## src/rtl/eseq_pkg.sv

```systemverilog
// Shared definitions for the engagement sequencer: state encodings, state
// width, parameter defaults and the zero-to-one cycle-count helper.
package eseq_pkg;

    localparam int ESEQ_STATE_W = 3;

    typedef enum logic [ESEQ_STATE_W-1:0] {
        ST_IDLE     = 3'd0,
        ST_ARMING   = 3'd1,
        ST_LOCKED   = 3'd2,
        ST_FIRING   = 3'd3,
        ST_COOLDOWN = 3'd4,
        ST_ABORT    = 3'd5
    } eseq_state_e;

    localparam logic [15:0] ESEQ_ARM_CYCLES_DEF        = 16'd4;
    localparam logic [15:0] ESEQ_COOLDOWN_CYCLES_DEF   = 16'd8;
    localparam logic [31:0] ESEQ_MIN_FIRE_DISTANCE_DEF = 32'd100;
    localparam logic [7:0]  ESEQ_MAX_AMMO_DEF          = 8'd6;

    // A programmed duration of zero is treated as a single cycle so a
    // timed state can never be skipped entirely.
    function automatic logic [15:0] eseq_eff_cycles(input logic [15:0] cycles);
        return (cycles == 16'd0) ? 16'd1 : cycles;
    endfunction

endpackage

```

## src/rtl/eseq_timer.sv

```systemverilog
// Shared dwell timer for ARMING and COOLDOWN. Counts up from zero while
// enabled, saturates at 16'hFFFF, and flags done on the last cycle of the
// programmed duration so the FSM leaves on the following edge.
module eseq_timer
    import eseq_pkg::*;
(
    input  logic        CLK,
    input  logic        RST,
    input  logic        i_clear,
    input  logic        i_count_en,
    input  logic [15:0] i_target,
    output logic        o_done
);

    logic [15:0] r_count;
    logic [15:0] w_last;

    // Cycle counter: clear wins over count, never wraps.
    always_ff @(posedge CLK) begin
        if (RST || i_clear) begin
            r_count <= 16'd0;
        end else if (i_count_en && (r_count != 16'hFFFF)) begin
            r_count <= r_count + 16'd1;
        end
    end

    // Done while sitting in the final cycle of the effective duration.
    always_comb begin
        w_last = eseq_eff_cycles(i_target) - 16'd1;
        o_done = (r_count >= w_last);
    end

endmodule

```

## src/rtl/engagement_sequencer.sv

```systemverilog
// Engagement sequencer: IDLE -> ARMING -> LOCKED -> FIRING -> COOLDOWN,
// with ABORT reachable from every state. Each cycle an abort condition
// beats a disengage (safe_to_engage low), which beats normal progress.
// All outputs are decoded from the registered state only.
// Optional feature macro: ESEQ_AMMO_TRACK_EN enables ammunition counting;
// without it firing is unlimited and ammo_remaining reads 8'hFF.
module engagement_sequencer
    import eseq_pkg::*;
#(
    parameter logic [15:0] ARM_CYCLES        = ESEQ_ARM_CYCLES_DEF,
    parameter logic [15:0] COOLDOWN_CYCLES   = ESEQ_COOLDOWN_CYCLES_DEF,
    parameter logic [31:0] MIN_FIRE_DISTANCE = ESEQ_MIN_FIRE_DISTANCE_DEF,
    parameter logic [7:0]  MAX_AMMO          = ESEQ_MAX_AMMO_DEF
) (
    input  logic        CLK,
    input  logic        RST,
    input  logic        safe_to_engage,
    input  logic        emergency_landing_alert,
    input  logic [31:0] distance_to_target,
    input  logic        pilot_fire_cmd,
    input  logic        pilot_abort,
    output logic        fire_pulse,
    output logic        weapon_armed,
    output logic        target_locked,
    output logic        abort_active,
    output logic [2:0]  ESEQ_state,
    output logic [7:0]  ammo_remaining
);

    eseq_state_e r_state;
    eseq_state_e w_next_state;
    logic        r_fire_prev;
    logic        w_abort;
    logic        w_fire_rise;
    logic        w_range_ok;
    logic        w_ammo_ok;
    logic        w_tmr_clear;
    logic        w_tmr_en;
    logic        w_tmr_done;
    logic [15:0] w_tmr_target;

`ifdef ESEQ_AMMO_TRACK_EN
    logic [7:0]  r_ammo;
`endif

    // Qualifying conditions; the fire edge uses the registered previous
    // level so a command held high across entry into LOCKED cannot fire.
    always_comb begin
        w_abort     = emergency_landing_alert | pilot_abort;
        w_fire_rise = pilot_fire_cmd & ~r_fire_prev;
        w_range_ok  = (distance_to_target >= MIN_FIRE_DISTANCE);
`ifdef ESEQ_AMMO_TRACK_EN
        w_ammo_ok   = (r_ammo != 8'd0);
`else
        w_ammo_ok   = 1'b1;
`endif
    end

    // Timer is cleared on every state change and outside timed states, so
    // each visit to ARMING or COOLDOWN starts from zero.
    always_comb begin
        w_tmr_target = (r_state == ST_COOLDOWN) ? COOLDOWN_CYCLES : ARM_CYCLES;
        w_tmr_clear  = (w_next_state != r_state) ||
                       !((r_state == ST_ARMING) || (r_state == ST_COOLDOWN));
        w_tmr_en     = !w_tmr_clear;
    end

    eseq_timer u_timer (
        .CLK        (CLK),
        .RST        (RST),
        .i_clear    (w_tmr_clear),
        .i_count_en (w_tmr_en),
        .i_target   (w_tmr_target),
        .o_done     (w_tmr_done)
    );

    // State register.
    always_ff @(posedge CLK) begin
        if (RST) begin
            r_state <= ST_IDLE;
        end else begin
            r_state <= w_next_state;
        end
    end

    // Previous-cycle fire command level for rising-edge detection.
    always_ff @(posedge CLK) begin
        if (RST) begin
            r_fire_prev <= 1'b0;
        end else begin
            r_fire_prev <= pilot_fire_cmd;
        end
    end

`ifdef ESEQ_AMMO_TRACK_EN
    // One round is spent when leaving FIRING, whichever way it leaves.
    always_ff @(posedge CLK) begin
        if (RST) begin
            r_ammo <= MAX_AMMO;
        end else if ((r_state == ST_FIRING) && (r_ammo != 8'd0)) begin
            r_ammo <= r_ammo - 8'd1;
        end
    end
`endif

    // Next-state logic with abort > disengage > progress priority.
    always_comb begin
        w_next_state = r_state;
        if (w_abort) begin
            w_next_state = ST_ABORT;
        end else begin
            case (r_state)
                ST_IDLE: begin
                    if (safe_to_engage) w_next_state = ST_ARMING;
                end
                ST_ARMING: begin
                    if (!safe_to_engage)  w_next_state = ST_IDLE;
                    else if (w_tmr_done)  w_next_state = ST_LOCKED;
                end
                ST_LOCKED: begin
                    if (!safe_to_engage)
                        w_next_state = ST_IDLE;
                    else if (w_fire_rise && w_range_ok && w_ammo_ok)
                        w_next_state = ST_FIRING;
                end
                ST_FIRING: begin
                    w_next_state = ST_COOLDOWN;
                end
                ST_COOLDOWN: begin
                    // Disengage only picks the exit; it never cuts the dwell short.
                    if (w_tmr_done)
                        w_next_state = safe_to_engage ? ST_LOCKED : ST_IDLE;
                end
                ST_ABORT: begin
                    w_next_state = ST_IDLE;
                end
                default: begin
                    w_next_state = ST_IDLE;
                end
            endcase
        end
    end

    // Moore output decode from the registered state.
    always_comb begin
        fire_pulse    = (r_state == ST_FIRING);
        weapon_armed  = (r_state == ST_LOCKED) || (r_state == ST_FIRING) ||
                        (r_state == ST_COOLDOWN);
        target_locked = (r_state == ST_LOCKED);
        abort_active  = (r_state == ST_ABORT);
        ESEQ_state    = r_state;
`ifdef ESEQ_AMMO_TRACK_EN
        ammo_remaining = r_ammo;
`else
        ammo_remaining = 8'hFF;
`endif
    end

endmodule

```

## config.mk

```make
export PLATFORM = asap7
export DESIGN_NAME = engagement_sequencer
export DESIGN_NICKNAME = d
export VERILOG_FILES = /design/src/rtl/eseq_pkg.sv /design/src/rtl/eseq_timer.sv /design/src/rtl/engagement_sequencer.sv
export SDC_FILE = /design/constraint.sdc
export NUM_CORES = 1
export LEC_CHECK = 0
export BUFFER_PORTS_ARGS = -buffer_cell BUFx2_ASAP7_75t_R
export CELL_PAD_IN_SITES_DETAIL_PLACEMENT = 1
export CELL_PAD_IN_SITES_GLOBAL_PLACEMENT = 1
export CORE_MARGIN = 1.5
export CORE_UTILIZATION = 30
export CORNER = BC
export CTS_CLUSTER_DIAMETER = 50
export DETAILED_ROUTE_END_ITERATION = 7
export PLACE_DENSITY_LB_ADDON = 0.1
export RECOVER_POWER = 100
export SLEW_MARGIN = 15
export SYNTH_ARGS = -nofsm -noshare
export SYNTH_HDL_FRONTEND = slang
export SYNTH_HIERARCHICAL = 1
export SYNTH_MINIMUM_KEEP_SIZE = 0
export SYNTH_SLANG_ARGS = --single-unit
```

## constraint.sdc

```tcl
# times in ps, capacitances in fF
create_clock -name CLK -period 510 [get_ports CLK]
set_clock_uncertainty 20 [all_clocks]
set_input_delay 25.5 -clock CLK [delete_from_list [all_inputs] [get_ports CLK]]
set_output_delay 25.5 -clock CLK [all_outputs]
set_load 3 [all_outputs]
```

==> run metrics, run 1 <==
status=finished, violations left; GRT overflow=0; count of port buffers added during placement=42; Yosys cell types=47; clk buf depth=2; Post-route DRC=0; Avg Cell Area, Syn=roughly 0.11 um^2; Critical Path Source=ESEQ_state[1]; share of cells above drive strength 1=0.452; wire per inst=1.67 um; Adder-Cell Fraction of Synth Area=0.00418; Antenna Violating Nets Remaining=0; pwr dens=3250 mW/mm^2; DR WL M3=between 300 and 400 um; Initial Util=0.308; max-cap violations=0; Synth Flop Type=DFFHQNx1; worst reg2reg setup slack=-18 ps; die area=175 um^2; violated checks=negative setup slack; antenna cell count=0; largest net degree at the start of global routing=12; P_leak=29.6 nW; CP max stage cell=DFFHQNx2; crit path time final=about 530 ps; largest family of logic cells by synthesized area=simple AND/OR/NAND/NOR gates; Slew Limit Headroom=0.835; worst r2r path cells=24; fmax=1890 MHz; DR iter-0 viols=52; WL M2=354 um; Total GRT Usage=0.0538; Cell Area, Placed=a little over 40 um^2; Compound-Gate Fraction of Synth Area=0.201; Critical Path AT=537 ps; worst reg2reg path startpoint=ESEQ_state[1]; maximum VDD drop=a little over 900 uV; r2r endpoint=u_timer/r_count[10]; DRT Wirelength=797 um; Highest Signal Layer=M5; Final setup viols=10; hold crit path type=in2reg; H-tree Lvls=1; XOR/XNOR Fraction of Synth Area=0.0781; vias in the first global route=2,757; area grow syn2layout=34.6%; setup ws final=-18.3 ps; kind of critical path=reg2reg; total power=0.000137 W; Core Region=approximately 100 um^2; Reg clk slew, reported paths=28 ps; Post-Syn Area=31.4 um^2; WP data required=519 ps; CP Capture Type=flip-flop; Slew Viols, Final=0; DIE HEIGHT=around 13 um; first-pass GRT wire length=1270 um; Core Rows=37; via/cell ratio=5.87; yosys warns=33; hold depth=4; Simple-Gate Fraction of Synth Area=0.428; most common cell after layout, fill and taps aside=BUFx2; commonest cells after routing, fill and taps aside=BUFx2 (53), TIELOx1 (46), BUFx3 (36); CP Capture Point=u_timer/r_count[10]; nets@finish=442; clock root cell=BUFx2; number of synthesized register bits=20; worst path cell trace=INVx3, OR3x1, INVx3, OR4x1, BUFx6f, OR4x1, OR4x1, XOR2x2, XNOR2x1, AND4x1, AO221x1, AO31x2, INVx2, OA211x2, OR3x1, OA221x2, NAND3x1, OAI21x1, OAI21x1, OR2x2, OR3x1, OR2x2, XOR2x2, AND2x2; FILL cells=760; sequential area share after synthesis=0.186; final-report hold violation count=0; CP Launch Type=flip-flop; CTS tree=done; Largest stage delay, worst path=approximately 50 ps; Final HPWL DP=690 um; synthesized instance count=276; DR vias=2,798; gpl congestion=0.520; drt pass-1 iters=3; worst skew pair latency=~35 ps; Slew @ Worst Pin=52.9 ps; RSZ-0062 raised after global routing=yes; critical path peak fanout=5; Die Width=13.2 um; M4 routed WL=21 um; CTS buffer count=3; clk sink count=20; I/O pin count=53; Async S/R FF share, synth=0; design area=42.2 um^2; Final Cycle Share=1.04
[power breakdown]
part | switching, W | internal, W | total [W]
Clock | 0.0000199 | 0.0000127 | 0.0000326
Combinational | 0.0000231 | 0.0000219 | 0.0000450
Sequential | 0.000000360 | 0.0000592 | 0.0000595
Total | 0.0000433 | 0.0000938 | 0.000137
[flip-flops by register name (all words and copies together) (netlist names)]
| register | count |
|---|---|
| u_timer/r_count | 16 |
| r_fire_prev | 1 |
| ESEQ_state | 3 |
[cells by family after synthesis]
group / after synthesis
simple gates: 133
buf+inv: 53
other cells: 2
xor+xnor: 15
compound gates: 52
flops: 20
fa+ha+maj: 1
[synth_stat cells (2+ instances only)]
master / n / area share
INVx1: 32 / 0.045
DFFHQNx1: 20 / 0.19
OR4x1: 19 / 0.062
AND3x1: 18 / 0.050
BUFx2: 17 / 0.039
AND2x2: 14 / 0.039
NAND2x1: 13 / 0.036
AO21x1: 12 / 0.033
NOR2x1: 12 / 0.033
OR3x1: 12 / 0.033
OR2x2: 11 / 0.031
OR5x1: 9 / 0.033
OA211x2: 8 / 0.030
XNOR2x2: 8 / 0.041
OA21x2: 7 / 0.023
OAI21x1: 7 / 0.026
AOI21x1: 6 / 0.022
AND4x1: 4 / 0.013
OR3x2: 4 / 0.013
XOR2x2: 4 / 0.020
AND4x2: 3 / 0.011
AO221x1: 3 / 0.014
OR2x4: 3 / 0.011
XNOR2x1: 3 / 0.017
AO31x2: 2 / 0.015
BUFx6f: 2 / 0.0093
OA22x2: 2 / 0.0093
OR4x2: 2 / 0.0074
[area by class of cell]
| type | instances | area [um^2] | area share |
|---|---|---|---|
| tie cells | 54 | 2.36 | 0.0559 |
| repair buffers | 92 | 7.67 | 0.182 |
| well taps | 74 | 2.16 | 0.0511 |
| multi-input cells | 201 | 22.4 | 0.530 |
| flip-flops and latches | 20 | 5.85 | 0.138 |
| clock buffers | 4 | 0.335 | 0.00794 |
| inverters | 32 | 1.49 | 0.0352 |
[worst max-delay path: cells and delay by family (launching register included)]
family                    cells  cell delay [ps]
and+or+nand+nor              11              232
AOI/OAI and AO/OA             6              123
xor gates and xnor gates      3               57
DFF                           1               50
buffers and inverters         4               35
[through the flow]
stage / util / hold slack (ps) / TNS (ps) / setup WS, ps / instances
floorplan: - / 1.85 / -390 / -53.1 / 328
global placement: 0.398 / 18.9 / -99.5 / -21.9 / 459
detailed placement: 0.398 / 18.7 / -168 / -30.3 / 459
CTS: 0.410 / 0.617 / -103 / -20.3 / 473
global route: 0.414 / 1.14 / -276 / -33.1 / 477
finish: 0.414 / 0.899 / -105 / -18.3 / 477
[how the worst min path moves through the flow]
stage	startpoint	endpoint	slack, ps
floorplan	RST	ESEQ_state[2]	2
global placement	RST	ESEQ_state[2]	19
detailed placement	RST	ESEQ_state[2]	19
CTS	RST	ESEQ_state[2]	0.6
global route	RST	ESEQ_state[2]	1
finish	RST	ESEQ_state[2]	0.9
[per-layer routing]
| metal | GRT usage | up-vias |
|---|---|---|
| M1 | - | 1175 |
| M2 | 0.124 | 1509 |
| M3 | 0.114 | 78 |
| M4 | 0.0100 | 36 |
| M5 | 0.0115 | 0 |
| M6 | 0 | 0 |
| M7 | 0 | - |
[repair_timing]
item / in CTS / in global routing
setup buffers: 5 / 4
pin swaps: 13 / 10
hold buffers: 6 / 0
setup endpoints to repair: 12 / 14
resized for setup: 2 / 3
endpoints found under the hold margin: 4 / 0
No activity file was read; power rests on OpenSTA's default activity.
==> run 2, diff against run 1 <==
==> constraint.sdc (replaced) <==
# times in ps, capacitances in fF
create_clock -name CLK -period 670 [get_ports CLK]
set_clock_uncertainty 20 [all_clocks]
set_input_delay 33.5 -clock CLK [delete_from_list [all_inputs] [get_ports CLK]]
set_output_delay 33.5 -clock CLK [all_outputs]
set_load 3 [all_outputs]
==> run metrics, run 2 (synthesis results as in run 1) <==
status=finished, final reports clean; DIE HEIGHT=13.2 um (unchanged); internal power=0.0000680 W (-28%); Reg clk slew, reported paths=28 ps (about the same); CP Launch Type=flip-flop; H-tree Lvls=1 (unchanged); setup ws final=55.6 ps (+73.9 ps); CTS tree=done; RSZ-0062 raised after global routing=no; CP max stage cell=DFFHQNx1; largest net degree at the start of global routing=17 (+5); most common cell after layout, fill and taps aside=BUFx2; worst path cell trace=INVx1, OR3x1, INVx1, OR4x1, OR4x1, OR2x2, XOR2x2, XNOR2x2, AND4x1, AO221x1, AO31x2, INVx1, OA211x2, OR4x1, OA221x2, OAI21x1, OAI21x1, OR2x2, OR3x1, OR3x1, OAI21x1, AND3x1; Largest stage delay, worst path=53 ps (+3 ps); Final Cycle Share=0.917 (-0.119); hold crit path type=in2reg; wire per inst=1.70 um (+1.6%); DR iter-0 viols=41 (-21%); Final setup viols=0 (-10); Combinational Power Share=0.291 (-0.037); nets@finish=396 (-10%); Layout Utilization=0.370 (-0.0439); Core Rows=37 (unchanged); setup bufs post-CTS=0 (-5); Die Width=13.2 um (unchanged); Total GRT Usage=0.0505 (-0.00324); Slew Limit Headroom=0.753 (-0.0821); clock root cell=BUFx2; GRT overflow=0 (unchanged); clk sink count=20 (unchanged); area grow syn2layout=20.3%; design area=37.7 um^2 (-11%); FILL cells=692 (-8.9%); share of cells above drive strength 1=0.361 (-0.0903); setup slack at placement=51.4 ps (+81.7 ps); Final HPWL DP=622 um (-9.8%); CTS buffer count=3 (unchanged); Seq pwr share=0.456 (+0.022); WHS=0.766 ps (-0.133 ps); DR vias=2,573 (-8.0%); commonest cells after routing, fill and taps aside=BUFx2 (48), TIELOx1 (46), INVx1 (32); Antenna Violating Nets Remaining=0 (unchanged); first-pass GRT wire length=1190 um (-6.8%); max reg flops=16 (unchanged); setup TNS=0 ps (+105 ps); Clk network pwr share=0.253 (+0.015); gpl congestion=0.540 (+3.9%); antenna cell count=0 (unchanged); final-report hold violation count=0 (unchanged); Cell Area, Placed=37.2 um^2 (-8.3%); maximum VDD drop=971 uV (+7.3%); crit path time final=614 ps (+86.1 ps); CP Capture Type=flip-flop; DRT Wirelength=732 um (-8.2%); switch share=0.321 (+0.00545); fmax=1630 MHz (-14%); Initial Util=0.308 (unchanged); critical path peak fanout=8 (+3); Core Region=102 um^2 (unchanged); Critical Path AT=622 ps (+85 ps); worst skew pair latency=36 ps (about the same); NetSw=0.0000322 W (-26%); WP data required=678 ps (+159 ps); drt pass-1 iters=2 (-1); Slew @ Worst Pin=79.2 ps (+26.3 ps); pwr dens=2660 mW/mm^2 (-18%); vias in the first global route=2,431 (-12%); via/cell ratio=5.97 (+1.8%); cts repair resizes=0 (-2); count of port buffers added during placement=42 (unchanged); max-cap violations=0 (unchanged); kind of critical path=reg2reg; Slew Viols, Final=0 (unchanged); worst r2r path cells=22 (-8.3%); I/O pin count=53 (unchanged); Post-route DRC=0 (unchanged); Biggest register=u_timer/r_count; clk buf depth=2 (unchanged); die area=175 um^2 (unchanged); hold depth=3 (-1); P_leak=23.1 nW (-22%)
==> run 2: cell types whose count changed in the layout (fill, tap and decap cells not counted), sizes merged <==
cell  change
BUF      -46
==> run 2: critical path: cells and delay by family, from the launching register on <==
| family | cells | cell delay, ps |
|---|---|---|
| buffers and inverters | 3 | 45 |
| XOR/XNOR | 2 | 42 |
| flip-flops | 1 | 53 |
| AND/OR/NAND/NOR | 10 | 290 |
| AO/OA/AOI/OAI | 7 | 149 |
==> run 2: stage by stage <==
stage | total power, W | cells
floorplan | 0.0000712 | 328
global placement | 0.0000757 | 424
detailed placement | 0.0000758 | 424
CTS | 0.000100 | 431
global route | 0.000103 | 431
finish | 0.000100 | 431
==> run 2: what timing repair did <==
action / 4_1_cts / 5_1_grt
hold buffers: 3 / 0
endpoints found under the hold margin: 3 / 0
endpoints found under the setup margin: 0 / 0
==> run 2: layer usage <==
metal	share of wire	wire, um	global-route usage
M3	0.47	342	0.0991
M5	0.019	14	0.00893
M7	0	0	0
M4	0.053	39	0.0136
M2	0.46	336	0.123
M6	0	0	0
==> run 2: final timing paths <==
check	startpoint	endpoint	slack [ps]
worst max-delay path	ESEQ_state[1]	u_timer/r_count[11]	56
worst min-delay path	safe_to_engage	ESEQ_state[1]	0.8
worst max register to register	ESEQ_state[1]	u_timer/r_count[11]	56
worst min register to register	u_timer/r_count[15]	u_timer/r_count[15]	25
==> run 2: power groups by stage <==
stage / clock network, W / logic, W / registers (W)
final: 0.0000253 / 0.0000292 / 0.0000457
after detailed placement: 0 / 0.0000283 / 0.0000475
after CTS: 0.0000257 / 0.0000287 / 0.0000457
after global placement: 0 / 0.0000282 / 0.0000475
after global routing: 0.0000268 / 0.0000308 / 0.0000458
after floorplan: 0 / 0.0000238 / 0.0000474
==> run 2: layout make-up <==
type | count | area [um^2] | share of cell area
Inverter | 32 | 1.40 | 0.0371
Tap cell | 74 | 2.16 | 0.0572
Tie cell | 54 | 2.36 | 0.0626
Multi-Input combinational cell | 201 | 22.3 | 0.591
Clock buffer | 4 | 0.335 | 0.00888
Timing Repair Buffer | 46 | 3.37 | 0.0892
Sequential cell | 20 | 5.83 | 0.154
==> run 3, diff against run 2 <==
--- a/config.mk
+++ b/config.mk
@@ -18,6 +18,4 @@
 export SLEW_MARGIN = 15
 export SYNTH_ARGS = -nofsm -noshare
 export SYNTH_HDL_FRONTEND = slang
-export SYNTH_HIERARCHICAL = 1
-export SYNTH_MINIMUM_KEEP_SIZE = 0
 export SYNTH_SLANG_ARGS = --single-unit
==> run metrics, run 3 <==
first-pass GRT wire length=524 um (-56%); Die Width=9.88 um (-25%); most common cell after layout, fill and taps aside=BUFx2; Slew Viols, Final=0 (unchanged); CP Launch Type=flip-flop; CTS tree=done; hold crit path type=in2reg; nets@finish=198 (-50%); DIE HEIGHT=9.88 um (-25%); maximum VDD drop=914 uV (-5.9%); Critical Path Source=ESEQ_state[0]; placed insts=202 (-52%); Slew Limit Headroom=0.800 (+0.0470); commonest cells after routing, fill and taps aside=BUFx2 (48), DFFHQNx1 (20), TIELOx1 (13); drt pass-1 iters=2 (unchanged); Final HPWL DP=303 um (-51%); start point of the worst hold path=pilot_fire_cmd; gpl congestion=0.518 (-4.0%); Antenna Violating Nets Remaining=0 (unchanged); setup ws final=436 ps (+380 ps); share of cells above drive strength 1=0.459 (+0.0978); CP Capture Type=primary output; DR iter-0 viols=14 (-66%); worst skew pair latency=36 ps (about the same); Largest stage delay, worst path=63 ps (+10 ps); GRT overflow=0 (unchanged); cell accounting for the most synthesized area=DFFHQNx1; number of synthesized register bits=20 (unchanged); Adder-Cell Fraction of Synth Area=0 (-0.00418); Async S/R FF share, synth=0 (unchanged); P_leak=10.5 nW (-55%); Avg Cell Area, Syn=0.139 um^2 (+23%); largest net degree at the start of global routing=13 (-4); CTS Hold Buffers Added=3 (unchanged); ranking of synthesized cells by area=DFFHQNx1 (41%), AND4x1 (5.0%), OR4x1 (5.0%); max reg flops=16 (unchanged); CP Buf/Inv Count=2 (-1); vias in the first global route=1,132 (-53%); max-cap violations=0 (unchanged); antenna cell count=0 (unchanged); die area=97.7 um^2 (-44%); Biggest register=u_timer.r_count; Critical Path AT=181 ps (-441 ps); I/O pin count=53 (unchanged); final-report hold violation count=0 (unchanged); pwr dens=4430 mW/mm^2 (+67%); area grow syn2layout=34.6%; crit path time final=234 ps (-380 ps); CTS buffer count=3 (unchanged); worst path cell trace=INVx1, AND3x1, BUFx2; Initial Util=0.307 (-0.000634); delay-heaviest family, CP=flip-flops; largest family of logic cells by synthesized area=simple AND/OR/NAND/NOR gates; yosys warns=1 (-97%); Final setup viols=0 (unchanged); Synth Flop Type=DFFHQNx1; top-area cell type share of the netlist area=0.410 (+0.224); CP max stage cell=DFFHQNx1; Core Region=46.3 um^2 (-55%); XOR/XNOR Fraction of Synth Area=0.0226 (-0.0555); worst reg2reg path startpoint=ESEQ_state[0]; Final Cycle Share=0.350 (-0.567); most instantiated library cell after synthesis=DFFHQNx1; DR vias=1,136 (-56%); WP data required=617 ps (-61 ps); H-tree Lvls=1 (unchanged); Simple-Gate Fraction of Synth Area=0.314 (-0.114); count of port buffers added during placement=42 (unchanged); Synth top cells by count=DFFHQNx1 (20), BUFx2 (9), AND4x1 (7), OR4x1 (7), OR3x1 (6); setup bufs post-CTS=0 (unchanged); synthesized instance count=102 (-63%); sequential area share after synthesis=0.410 (+0.224); Core Rows=25 (-32%); RSZ-0062 raised after global routing=no; via/cell ratio=5.44 (-9.0%); cts repair resizes=0 (unchanged); Post-Syn Area=14.2 um^2 (-55%); Compound-Gate Fraction of Synth Area=0.159 (-0.0418); DRT Wirelength=344 um (-53%); wire per inst=1.65 um (-3.1%); status=finished, final reports clean; Total GRT Usage=0.0425 (-0.00803); clk sink count=20 (unchanged); setup TNS=0 ps (unchanged); critical path peak fanout=11 (+3); clk buf depth=2 (unchanged); fmax=4270 MHz (+160%); fin cells=209 (-52%); kind of critical path=reg2out; Slew @ Worst Pin=64.1 ps (-15.0 ps); Yosys cell types=30 (-36%); Post-route DRC=0 (unchanged); clock root cell=BUFx2; Reg clk slew, reported paths=27 ps (about the same); total power=0.0000847 W (-15%); setup slack at placement=442 ps (+391 ps)
==> run 3: layer usage <==
metal | track usage | up-vias | wire [um]
M1 | - | 466 | -
M2 | 0.0819 | 576 | 124
M3 | 0.0869 | 62 | 158
M4 | 0.0156 | 32 | 28
M5 | 0.0221 | 0 | 33
M6 | 0 | 0 | 0
M7 | 0 | - | 0
==> run 3: power breakdown <==
part           total [W]  switching (W)  internal [W]
Clock          0.0000219      0.0000149    0.00000697
Sequential     0.0000473     0.00000198     0.0000453
Combinational  0.0000155     0.00000718    0.00000836
Total          0.0000847      0.0000240     0.0000606
==> run 3: cells by family (layout without fill, tap and decap cells) <==
logic type      after synthesis  in the layout
xor+xnor                      2              2
other cells                   2             21
flops                        20             20
compound gates               18             18
simple gates                 44             44
buf+inv                      16             54
==> run 3: final timing paths <==
path                             end  slack, ps  cells past startpoint
hold / removal           r_fire_prev          3                      3
hold reg to reg   u_timer.r_count[2]         41                      1
setup reg to reg  u_timer.r_count[2]        447                      5
setup / recovery          fire_pulse        436                      3
==> run 3: layout make-up <==
class | instances | area [um^2]
tap | 50 | 1.46
clock inverter | 1 | 0.0729
tie | 21 | 0.919
fill | 317 | 27.2
clock buffer | 3 | 0.219
inverter | 5 | 0.306
multi-input combinational | 64 | 7.04
sequential | 20 | 5.83
timing repair buffer | 45 | 3.28
==> run 3: worst register-to-register path, stage delays in order, from the launching register on <==
cell and delay (ps):
DFFHQNx1 63, INVx1 36, AND5x1 36, OA21x2 19, OA21x2 16, AND4x2 25
==> run 3: metrics by stage <==
step                      utilization  cell area (um^2)  hold slack [ps]
after floorplan                     -              15.0             9.90
after global routing            0.413              19.1             1.34
after global placement          0.402              18.6             26.0
after detailed placement        0.402              18.6             25.6
after CTS                       0.413              19.1             1.83
final                           0.413              19.1             2.72
